==> src/rtl/fwd_hazard_unit.sv <==
// rtl/fwd_hazard_unit.sv - operand forwarding select and load-use hazard detection
module fwd_hazard_unit #(
  parameter int DEPTH    = 3,
  parameter int LOAD_LAT = 1,
  parameter int CNT_W    = 16,
  localparam int FW      = $clog2(DEPTH + 1)
) (
  input  logic             clk,
  input  logic             rst,
  input  logic             id_valid,
  input  logic [4:0]       id_rs1,
  input  logic [4:0]       id_rs2,
  input  logic             id_use_rs1,
  input  logic             id_use_rs2,
  input  logic [4:0]       id_rd,
  input  logic             id_regw,
  input  logic             id_load,
  input  logic             flush,
  output logic             stall,
  output logic [FW-1:0]    ex_fwd_a,
  output logic [FW-1:0]    ex_fwd_b,
  output logic [CNT_W-1:0] stall_cnt
);

  // Slot 0 holds the instruction now in EX, higher slots are older.
  logic       slot_valid [DEPTH];
  logic [4:0] slot_rd    [DEPTH];
  logic       slot_regw  [DEPTH];
  logic       slot_load  [DEPTH];

  logic [FW-1:0] sel_a_raw, sel_b_raw;
  logic [FW-1:0] sel_a, sel_b;
  logic          ld_a, ld_b;
  logic          advance;

  // Youngest matching producer wins: scan oldest-first so lower slots overwrite.
  // The oldest slot is already retiring and is never a forwarding source.
  always_comb begin
    sel_a_raw = '0;
    sel_b_raw = '0;
    ld_a      = 1'b0;
    ld_b      = 1'b0;
    for (int i = DEPTH - 2; i >= 0; i--) begin
      if (slot_valid[i] && slot_regw[i] && (slot_rd[i] != 5'd0) && (slot_rd[i] == id_rs1)) begin
        sel_a_raw = FW'(i + 1);
        ld_a      = slot_load[i] && (i < LOAD_LAT);
      end
      if (slot_valid[i] && slot_regw[i] && (slot_rd[i] != 5'd0) && (slot_rd[i] == id_rs2)) begin
        sel_b_raw = FW'(i + 1);
        ld_b      = slot_load[i] && (i < LOAD_LAT);
      end
    end
  end

  // Unused sources never forward and never stall; reset and flush suppress the stall.
  always_comb begin
    sel_a   = id_use_rs1 ? sel_a_raw : '0;
    sel_b   = id_use_rs2 ? sel_b_raw : '0;
    stall   = !rst && id_valid && !flush && ((id_use_rs1 && ld_a) || (id_use_rs2 && ld_b));
    advance = id_valid && !stall && !flush;
  end

  // Shift the scoreboard each cycle; slot 0 takes the ID instruction or a bubble.
  always_ff @(posedge clk) begin
    if (rst) begin
      for (int i = 0; i < DEPTH; i++) begin
        slot_valid[i] <= 1'b0;
      end
    end else begin
      for (int i = DEPTH - 1; i > 0; i--) begin
        slot_valid[i] <= slot_valid[i-1];
        slot_rd[i]    <= slot_rd[i-1];
        slot_regw[i]  <= slot_regw[i-1];
        slot_load[i]  <= slot_load[i-1];
      end
      slot_valid[0] <= advance;
      slot_rd[0]    <= id_rd;
      slot_regw[0]  <= id_regw;
      slot_load[0]  <= id_load;
    end
  end

  // Register forwarding selects for the instruction entering EX; bubbles read the register file.
  always_ff @(posedge clk) begin
    if (rst) begin
      ex_fwd_a <= '0;
      ex_fwd_b <= '0;
    end else begin
      ex_fwd_a <= advance ? sel_a : '0;
      ex_fwd_b <= advance ? sel_b : '0;
    end
  end

  // Saturating count of stall cycles.
  always_ff @(posedge clk) begin
    if (rst) begin
      stall_cnt <= '0;
    end else if (stall && (stall_cnt != {CNT_W{1'b1}})) begin
      stall_cnt <= stall_cnt + CNT_W'(1);
    end
  end

endmodule

==> config.mk <==
export PLATFORM = asap7
export DESIGN_NAME = fwd_hazard_unit
export DESIGN_NICKNAME = d
export VERILOG_FILES = /design/src/rtl/fwd_hazard_unit.sv
export SDC_FILE = /design/constraint.sdc
export NUM_CORES = 1
export LEC_CHECK = 0
export BUFFER_PORTS_ARGS = -buffer_cell BUFx2_ASAP7_75t_R
export CELL_PAD_IN_SITES_DETAIL_PLACEMENT = 0
export CELL_PAD_IN_SITES_GLOBAL_PLACEMENT = 1
export CORE_MARGIN = 0.75
export CORE_UTILIZATION = 45
export CORNER = WC
export CTS_CLUSTER_DIAMETER = 30
export DETAILED_ROUTE_END_ITERATION = 6
export PLACE_DENSITY_LB_ADDON = 0.1
export SYNTH_ARGS = -nofsm -noshare
export SYNTH_HDL_FRONTEND = slang
export SYNTH_SLANG_ARGS = --single-unit
==> constraint.sdc <==
# times in ps, capacitances in fF
create_clock -name clk -period 1400 [get_ports clk]
set_input_delay 420 -clock clk [delete_from_list [all_inputs] [get_ports clk]]
set_output_delay 420 -clock clk [all_outputs]
set_load 10 [all_outputs]
==> impl_metrics.csv, run 1 <==
group,metric,value,unit
power,p_int,34.8,uW
logic_synthesis,seq_area_frac_synth,36.9,%
clock_tree,clk_latency,77,ps
timing,finalCritPeriodShare,81.1,%
clock_tree,cts-hold-fix-buffers,0,
floorplan,die-height,9.34,um
detailed_routing,wl,453,um
global_route,grt_max_degree,26,
placement,placed_cell_area,31.4,um^2
timing,max_freq,881,MHz
cells_and_area,multi_input_area,14.8,um^2
detailed_routing,detail_route.first_pass.iterations,2,
detailed_routing,wl_m4,32,um
floorplan,initial_core_util,46.7,%
power,combinationalPowerShare,15.7,%
worst_setup_path,cp_max_fo,5,
worst_hold_path,min_path_type,"flip-flop to flip-flop",
logic_synthesis,yosysWarnings,1,
floorplan,die_x,9.34,um
detailed_routing,routed_via_density,5.87,
clock_tree,clock-sinks,35,
clock_tree,htree_levels,2,
cells_and_area,nFillCells,348,
timing,hold_viol_final,0,
clock_tree,clk_pin_slew,49,ps
clock_tree,cts_tree,"built",
cells_and_area,seq_area,10.2,um^2
timing,finalSetupViolCount,0,
logic_synthesis,synth_cell_types,31,
power,swShare,24.2,%
logic_synthesis,ys_ff_latch,35,
detailed_routing,wl_m3,203,um
power,peakVddDrop,0.000349,V
cells_and_area,layout-drive-gt1-share,40.3,%
power,p_seq_share,54.8,%
timing,slew_viol_final,0,
detailed_routing,ant_nets,0,
logic_synthesis,async_flop_share,0,%
detailed_routing,wl_m2,198,um
logic_synthesis,synthCells,211,
power,powerDensity,1450,nW/um^2
floorplan,num_io_pins,44,
placement,hpwlAfterDp,348,um
detailed_routing,wl_per_cell,1.47,um
timing,rsz0062_at_grt,"false",
run_status,status,"finished clean",
logic_synthesis,synth_area_per_cell,0.131,um^2
placement,port_buffers,43,
worst_setup_path,critPathCapture,"stall",
power,leakage,374,nW
worst_setup_path,start_kind,"input pin",
worst_setup_path,r2r_start,"stall_cnt[1]",
timing,period_minus_slack,1135,ps
power,net-switching-power,11.3,uW
cells_and_area,syn2layout_area_growth,16.0,%
logic_synthesis,syn-num-nets,234,
worst_setup_path,path_class,"input pin to output pin",
worst_setup_path,r2r_slack,811,ps
global_route,grt_pass1_vias,1747,
flow_run,max_cap_viol_count,0,
timing,setup_tns,0,ps
worst_setup_path,cp.required,980,ps
logic_synthesis,ys.flop_type,"DFFHQNx1",
worst_setup_path,r2r_end,"stall_cnt[5]",
worst_setup_path,crit_path_start,"id_rs1[1]",
floorplan,rows,28,
global_route,grt_pass1_wl,754,um
clock_tree,post-cts-setup-buffers,0,
timing,slew_headroom,41.3,%
clock_tree,cts_resized,0,
detailed_routing,drtIter0Drc,26,
cells_and_area,post-route-cell-area,32.1,um^2
clock_tree,cts_buffer_depth,2,
timing,fin_worst_skew,7.97,ps
global_route,overflow,0,
worst_setup_path,r2r_cells,6,
power,pwr-share-clk,29.4,%
timing,tightest_slew,188,ps
placement,routabilityCongestion,0.555,
detailed_routing,drc_errors,0,
floorplan,dieArea,87.2,um^2
global_route,grt_use_total,6.65,%
cells_and_area,antenna_cells,0,
logic_synthesis,synth_area,27.7,um^2
worst_setup_path,endpoint_kind,"output pin",
detailed_routing,num_vias,1815,
floorplan,coreArea,59.2,um^2
clock_tree,clockRootBuffer,"BUFx2",
cells_and_area,fin_nets,276,
clock_tree,cts_buffers,5,
worst_setup_path,arrival,715,ps
-- cell families (layout without fill, tap and decap cells) --
logic type	after synthesis	after routing	synth area share, %
AO/OA/AOI/OAI	35	35	13.8
XOR/XNOR	19	19	11.0
buffers and inverters	43	85	9.44
flip-flops	35	35	36.9
AND/OR/NAND/NOR	79	79	28.9
-- flip-flops by register name (all words and copies together), names as in the netlist --
| name | cells |
|---|---|
| slot_rd | 10 |
| slot_load | 1 |
| ex_fwd_a | 2 |
| stall_cnt | 16 |
| slot_valid | 2 |
| ex_fwd_b | 2 |
| slot_regw | 2 |
-- metrics by stage --
stage	utilization [%]	cells	hold slack, ps	power (mW)	setup slack (ps)
2_1_floorplan	-	211	80.8	0.0321	307
3_5_place_dp	53.0	302	85.5	0.0338	265
4_1_cts	54.2	309	85.2	0.0468	265
6_report	54.2	309	84.9	0.0465	265
3_3_place_gp	53.0	302	83.6	0.0338	265
5_1_grt	54.2	309	88.7	0.0478	256
-- worst max-delay path, stage by stage --
cell    delay (ps)
BUFx2           28
XOR2x2          49
AND4x1          49
AND3x1          46
NOR2x1          37
NOR2x1          22
BUFx2           61
-- cell type report --
class                   instances  share of cell area, %
clock buffers                   7                   2.14
repair buffers                 44                   10.0
well taps                      56                   5.09
multi-input cells             133                   46.3
inverters                      34                   4.68
flip-flops and latches         35                   31.8
-- cells in the mapped netlist (3+ instances only) --
cell / count / share of area (%)
AND2x2: 10 / 3.2
AND3x1: 12 / 3.8
AND3x2: 3 / 1.1
AND4x1: 7 / 2.6
AND5x1: 4 / 1.7
AO21x1: 16 / 5.1
AOI21x1: 3 / 1.3
BUFx2: 6 / 1.6
DFFHQNx1: 35 / 37
INVx1: 33 / 5.2
NAND2x1: 14 / 4.4
NOR2x1: 12 / 3.8
NOR3x1: 3 / 1.7
OA211x2: 3 / 1.3
OA21x2: 8 / 3.0
OR4x1: 5 / 1.8
XNOR2x2: 4 / 2.3
XOR2x2: 15 / 8.7
-- power groups by stage --
stage	combinational [mW]	sequential (mW)	clock [mW]
global placement	0.00733	0.0265	0
detailed placement	0.00731	0.0265	0
global route	0.00768	0.0256	0.0145
CTS	0.00735	0.0255	0.0140
floorplan	0.00590	0.0262	0
finish	0.00732	0.0255	0.0137
-- cell usage in the layout, fill, tap and decap left out, types with 2 or more instances in the layout --
| cell | count |
|---|---|
| INVx1 | 33 |
| AND4x1 | 7 |
| AO31x2 | 2 |
| NOR3x1 | 3 |
| OA211x2 | 3 |
| OA21x2 | 8 |
| AND3x1 | 12 |
| AO21x1 | 16 |
| BUFx2 | 49 |
| OR5x1 | 2 |
| NAND3x2 | 2 |
| XNOR2x2 | 4 |
| XOR2x2 | 15 |
| AND3x2 | 3 |
| NAND2x1 | 14 |
| NOR2x1 | 12 |
| OR4x1 | 5 |
| AOI21x1 | 3 |
| AND2x2 | 10 |
| AND5x1 | 4 |
| DFFHQNx1 | 35 |
| OR3x1 | 2 |
-- worst min-delay path by stage --
stage / depth (start not counted) / endpoint / startpoint
floorplan: 1 / stall_cnt[15] / stall_cnt[15]
global placement: 1 / stall_cnt[15] / stall_cnt[15]
detailed placement: 1 / stall_cnt[15] / stall_cnt[15]
CTS: 1 / stall_cnt[15] / stall_cnt[15]
global route: 1 / slot_valid[0][1] / slot_valid[0][0]
finish: 1 / slot_valid[0][1] / slot_valid[0][0]
-- routing by layer --
| metal | track usage (%) | part of all wire (%) |
|---|---|---|
| M3 | 12.2 | 45 |
| M7 | 0 | 0 |
| M2 | 14.8 | 44 |
| M5 | 2.46 | 4.2 |
| M6 | 0 | 0 |
| M4 | 3.10 | 7.1 |
Note: power is estimated with default switching activity, not from simulation.
==> run 2: changes to the inputs <==
Settings changed: CORE_UTILIZATION 45 to 39.
Clock period 1400 ps to 980 ps, I/O delays scaled along.
==> run 2 against run 1 <==
- non-clock buffer count grew 1
- hold slack got worse by 0.64 ps
- routed wire length up 3.1%
- clock-buffer cell count is 1 higher
- clock skew is 0.62 ps lower
- sequential power grew 43%
- critical endpoint unchanged
==> impl_metrics.csv, run 2 (synthesized netlist as in run 1, its figures left out) <==
group,metric,value,unit
detailed_routing,drtIter0Drc,13,
timing,slew_headroom,42.0,%
clock_tree,cts_tree,"built",
placement,hpwlAfterDp,364,um
timing,max_freq,1130,MHz
run_status,status,"finished clean",
floorplan,num_io_pins,44,
placement,place_ws,94.1,ps
worst_setup_path,max_stage_delay,61,ps
detailed_routing,wl,467,um
timing,fin_worst_skew,7.35,ps
cells_and_area,final_common_cell,"BUFx2",
detailed_routing,wl_m4,31,um
clock_tree,htree_levels,2,
power,powerDensity,2020,nW/um^2
global_route,overflow,0,
detailed_routing,wl_m3,205,um
worst_setup_path,cp_max_fo,5,
placement,port_buffers,43,
worst_setup_path,cp_top_family,"simple AND/OR/NAND/NOR gates",
floorplan,dieArea,98.4,um^2
cells_and_area,largest-register,"stall_cnt",
worst_setup_path,cp_num_buf_inv,2,
timing,finalSetupViolCount,0,
clock_tree,clk_latency,75,ps
power,peakVddDrop,0.000480,V
clock_tree,cts-hold-fix-buffers,0,
worst_setup_path,arrival,590,ps
detailed_routing,wl_per_cell,1.48,um
global_route,grt_pass1_vias,1754,
cells_and_area,layout_common_cells,"51 x BUFx2, 35 x DFFHQNx1, 33 x INVx1",
placement,routabilityCongestion,0.543,
global_route,grt_max_degree,25,
worst_hold_path,min_path_type,"flip-flop to flip-flop",
clock_tree,cts_buffers,5,
cells_and_area,largest_register_ffs,16,
detailed_routing,ant_nets,0,
clock_tree,post-cts-setup-buffers,0,
worst_setup_path,crit_path_top_delay_cell,"BUFx2",
floorplan,rows,30,
global_route,grt_pass1_wl,748,um
power,leakage,374,nW
clock_tree,cts_resized,0,
flow_run,max_cap_viol_count,0,
global_route,grt_use_total,5.94,%
floorplan,die_x,9.92,um
timing,slew_viol_final,0,
worst_setup_path,start_kind,"input pin",
clock_tree,clockRootBuffer,"BUFx2",
timing,rsz0062_at_grt,"false",
timing,setup_tns,0,ps
cells_and_area,layout-drive-gt1-share,40.8,%
cells_and_area,syn2layout_area_growth,16.6,%
timing,hold_slack,84.2,ps
clock_tree,clk_pin_slew,49,ps
floorplan,initial_core_util,40.8,%
clock_tree,clock-sinks,35,
detailed_routing,detail_route.first_pass.iterations,2,
timing,finalCritPeriodShare,90.2,%
worst_setup_path,cp.required,686,ps
worst_setup_path,endpoint_kind,"output pin",
floorplan,coreArea,67.8,um^2
cells_and_area,antenna_cells,0,
clock_tree,cts_buffer_depth,2,
detailed_routing,num_vias,1816,
worst_setup_path,path_cells,"BUFx2, XOR2x2, AND4x1, AND3x1, NOR2x1, NOR2x1, BUFx2",
detailed_routing,routed_via_density,5.77,
timing,setup_slack,96.5,ps
timing,hold_viol_final,0,
cells_and_area,top_regs,"stall_cnt x16, slot_rd x10",
worst_setup_path,path_class,"input pin to output pin",
timing,tightest_slew,186,ps
timing,period_minus_slack,884,ps
detailed_routing,wl_m2,214,um
detailed_routing,drc_errors,0,
cells_and_area,fin_nets,277,
floorplan,die-height,9.92,um
run 2: changes by cell type in the layout (fill, tap and decap cells not counted), sizes merged:
cell / previous run / this run
BUF: 51 / 53
run 2: final timing paths:
check        slack, ps             to  cells past startpoint           from
min                 84  stall_cnt[15]                      1  stall_cnt[15]
max                 96          stall                      7      id_rs1[3]
min reg2reg         84  stall_cnt[15]                      1  stall_cnt[15]
max reg2reg        387  stall_cnt[12]                      6   stall_cnt[0]
run 2: layer usage:
layer  share of wire, %  track usage, %  up-vias
M3                   44            11.1       76
M1                    -               -      781
M2                   46            13.6      928
M7                    0               0        -
M4                  6.6            2.52       31
M5                  3.4            1.82        0
M6                    0               0        0
run 2: layout make-up:
class,count,area [um^2]
sequential,35,10.2
inverter,34,1.50
clock buffer,8,0.671
fill,400,35.5
multi-input combinational,133,14.8
timing repair buffer,45,3.28
tap,60,1.75
run 2: metrics by stage:
step | power, mW | cells | area (um^2) | util [%]
3_5_place_dp | 0.0482 | 307 | 31.6 | 46.6
3_3_place_gp | 0.0482 | 307 | 31.6 | 46.6
4_1_cts | 0.0656 | 315 | 32.3 | 47.6
2_1_floorplan | 0.0458 | 211 | 27.7 | -
6_report | 0.0651 | 315 | 32.3 | 47.6
5_1_grt | 0.0673 | 315 | 32.3 | 47.6
run 2: power by group:
group | leakage, nW | switching (mW) | total, mW | internal (mW)
combinational | 269 | 0.00364 | 0.0104 | 0.00644
sequential | 95.7 | 0.00179 | 0.0364 | 0.0345
clock | 9.43 | 0.0106 | 0.0183 | 0.00772
==> run 3: changes to the inputs <==
Settings changed: ABC_AREA set to 1, CORE_UTILIZATION 39 to 41.
==> run 3 against run 2 <==
- sequential share of layout area down 4.7 points
- die area rose by 13%
- combinational power grew 6%
- non-clock buffer count up 1
- critical path depth unchanged
- routed wire length rose by 13%
- fmax rose by 0.60%
- sequential cell count stayed put
- first-iteration DRC count decreased by 15%
- hold slack lost 7.2 ps
- clock skew is 1.4 ps higher
- critical path type unchanged
==> impl_metrics.csv, run 3 <==
group,metric,value,unit
run_status,status,"finished clean",
worst_setup_path,start_kind,"input pin",
timing,slew_viol_final,0,
power,powerDensity,1760,nW/um^2
floorplan,coreArea,80.4,um^2
logic_synthesis,async_flop_share,0,%
cells_and_area,antenna_cells,0,
detailed_routing,routed_via_density,5.72,
clock_tree,htree_levels,2,
global_route,grt_use_total,6.31,%
cells_and_area,top_regs,"stall_cnt x16, slot_rd x10",
worst_setup_path,endpoint_kind,"output pin",
logic_synthesis,ys.flop_type,"DFFHQNx1",
detailed_routing,ant_nets,0,
clock_tree,cts-hold-fix-buffers,0,
power,p_total,66.6,uW
cells_and_area,nFillCells,442,
detailed_routing,wl_m4,28,um
logic_synthesis,synth_area_per_cell,0.137,um^2
logic_synthesis,synthTopCellsByCount,"35 x DFFHQNx1, 26 x NOR2x1, 24 x AOI21x1, 21 x INVx1, 19 x NAND3x1",
detailed_routing,wl_m2,253,um
clock_tree,cts_buffers,5,
clock_tree,clock-sinks,35,
logic_synthesis,synth_cell_types,29,
logic_synthesis,ys_ff_latch,35,
detailed_routing,wl_per_cell,1.51,um
timing,finalCritPeriodShare,89.6,%
logic_synthesis,synth_top_area_share,30.3,%
cells_and_area,layout_common_cells,"51 x BUFx2, 35 x DFFHQNx1, 26 x NOR2x1",
detailed_routing,wl_m3,233,um
placement,hpwlAfterDp,403,um
cells_and_area,layout-drive-gt1-share,38.9,%
timing,hold_viol_final,0,
worst_setup_path,cp.required,686,ps
timing,rsz0062_at_grt,"false",
worst_setup_path,cp_max_fo,19,
logic_synthesis,yosysWarnings,1,
clock_tree,cts_buffer_depth,2,
detailed_routing,wl,530,um
logic_synthesis,synth.largest_area_cell,"DFFHQNx1",
placement,port_buffers,43,
power,pwr-share-clk,28.3,%
logic_synthesis,synth.most_common_cell,"DFFHQNx1",
clock_tree,cts_resized,0,
cells_and_area,largest_register_ffs,16,
timing,fin_worst_skew,8.75,ps
clock_tree,clk_pin_slew,60,ps
floorplan,rows,33,
timing,slew_headroom,32.3,%
detailed_routing,num_vias,2008,
timing,setup_tns,0,ps
power,leakage,447,nW
floorplan,initial_core_util,41.9,%
floorplan,dieArea,111,um^2
floorplan,die-height,10.6,um
detailed_routing,drc_errors,0,
clock_tree,post-cts-setup-buffers,0,
cells_and_area,syn2layout_area_growth,12.6,%
timing,max_freq,1140,MHz
timing,tightest_slew,217,ps
worst_setup_path,arrival,584,ps
floorplan,num_io_pins,44,
global_route,grt_pass1_vias,1976,
cells_and_area,fin_nets,307,
logic_synthesis,seq_area_frac_synth,30.3,%
logic_synthesis,synthCells,245,
detailed_routing,drtIter0Drc,11,
cells_and_area,final_common_cell,"BUFx2",
power,p_int,46.6,uW
cells_and_area,largest-register,"stall_cnt",
timing,finalSetupViolCount,0,
power,peakVddDrop,0.000548,V
power,swShare,29.3,%
floorplan,die_x,10.6,um
logic_synthesis,syn-num-nets,268,
flow_run,max_cap_viol_count,0,
clock_tree,clk_latency,82,ps
logic_synthesis,synth_area,33.7,um^2
power,p_seq_share,55.1,%
clock_tree,clockRootBuffer,"BUFx2",
power,net-switching-power,19.5,uW
power,combinationalPowerShare,16.6,%
global_route,grt_max_degree,26,
global_route,overflow,0,
placement,routabilityCongestion,0.565,
detailed_routing,detail_route.first_pass.iterations,2,
worst_hold_path,min_path_type,"flip-flop to flip-flop",
clock_tree,cts_tree,"built",
logic_synthesis,yosys-top-cells-area,"DFFHQNx1 30%, NAND3x1 9.1%, AOI21x1 8.3%",
worst_setup_path,path_class,"input pin to output pin",
timing,period_minus_slack,878,ps
global_route,grt_pass1_wl,891,um
-- run 3: changes by cell type after synthesis, sizes merged, moves of 5 or more --
cell | before | now
AND3 | 15 | 4
AND4 | 8 | 3
AOI21 | 3 | 24
BUF | 9 | 14
NAND3 | 2 | 20
NOR2 | 12 | 28
OA21 | 8 | 1
OAI21 | 1 | 17
XNOR2 | 4 | 13
-- run 3: layout make-up --
type,instances,area [um^2],area share (%)
clock buffer,5,0.365,0.962
clock inverter,3,0.292,0.770
inverter,33,1.92,5.08
multi-input combinational,163,19.8,52.3
sequential,35,10.2,26.9
tap,66,1.92,5.08
timing repair buffer,46,3.35,8.85
-- run 3: per-layer routing --
layer | vias to the layer above | share of wire [%] | global-route usage (%)
M6 | 0 | 0 | 0
M4 | 28 | 5.3 | 2.34
M5 | 0 | 2.8 | 1.75
M3 | 67 | 44 | 11.1
M2 | 1058 | 48 | 15.8
M1 | 855 | - | -
M7 | - | 0 | 0
-- run 3: logic make-up after synthesis --
logic type | after synthesis | share of synthesized area, %
flip-flops | 35 | 30.3
buffers and inverters | 47 | 10.8
XOR/XNOR | 30 | 14.3
AND/OR/NAND/NOR | 78 | 26.7
AO/OA/AOI/OAI | 55 | 17.9
-- run 3: metrics by stage --
step | cell area (um^2) | std cells | setup slack (ps) | hold WS [ps] | util, %
CTS | 37.9 | 351 | 99.1 | 78.1 | 47.1
floorplan | 33.7 | 245 | 112 | 76.5 | -
global route | 37.9 | 351 | 84.2 | 82.3 | 47.1
global placement | 37.2 | 343 | 106 | 78.6 | 46.3
finish | 37.9 | 351 | 102 | 77.0 | 47.1
detailed placement | 37.2 | 343 | 99.3 | 79.3 | 46.3
-- run 3: worst paths after layout --
path / slack [ps] / startpoint / depth (start not counted) / to
hold / removal: 77 / stall_cnt[15] / 1 / stall_cnt[15]
hold reg to reg: 77 / stall_cnt[15] / 1 / stall_cnt[15]
setup / recovery: 102 / rst / 7 / stall
setup reg to reg: 450 / stall_cnt[0] / 9 / stall_cnt[11]
-- run 3: power by group through the flow --
stage,clock [mW],sequential [mW],combinational [mW]
floorplan,0,0.0371,0.0102
global placement,0,0.0381,0.0111
detailed placement,0,0.0381,0.0111
CTS,0.0193,0.0368,0.0111
global route,0.0205,0.0369,0.0116
finish,0.0188,0.0367,0.0110
-- run 3: critical path, cell delays in order --
cell and delay [ps]:
BUFx2 32, INVx5 31, AND3x1 69, AND2x2 48, INVx1 17, AOI21x1 25, BUFx2 64
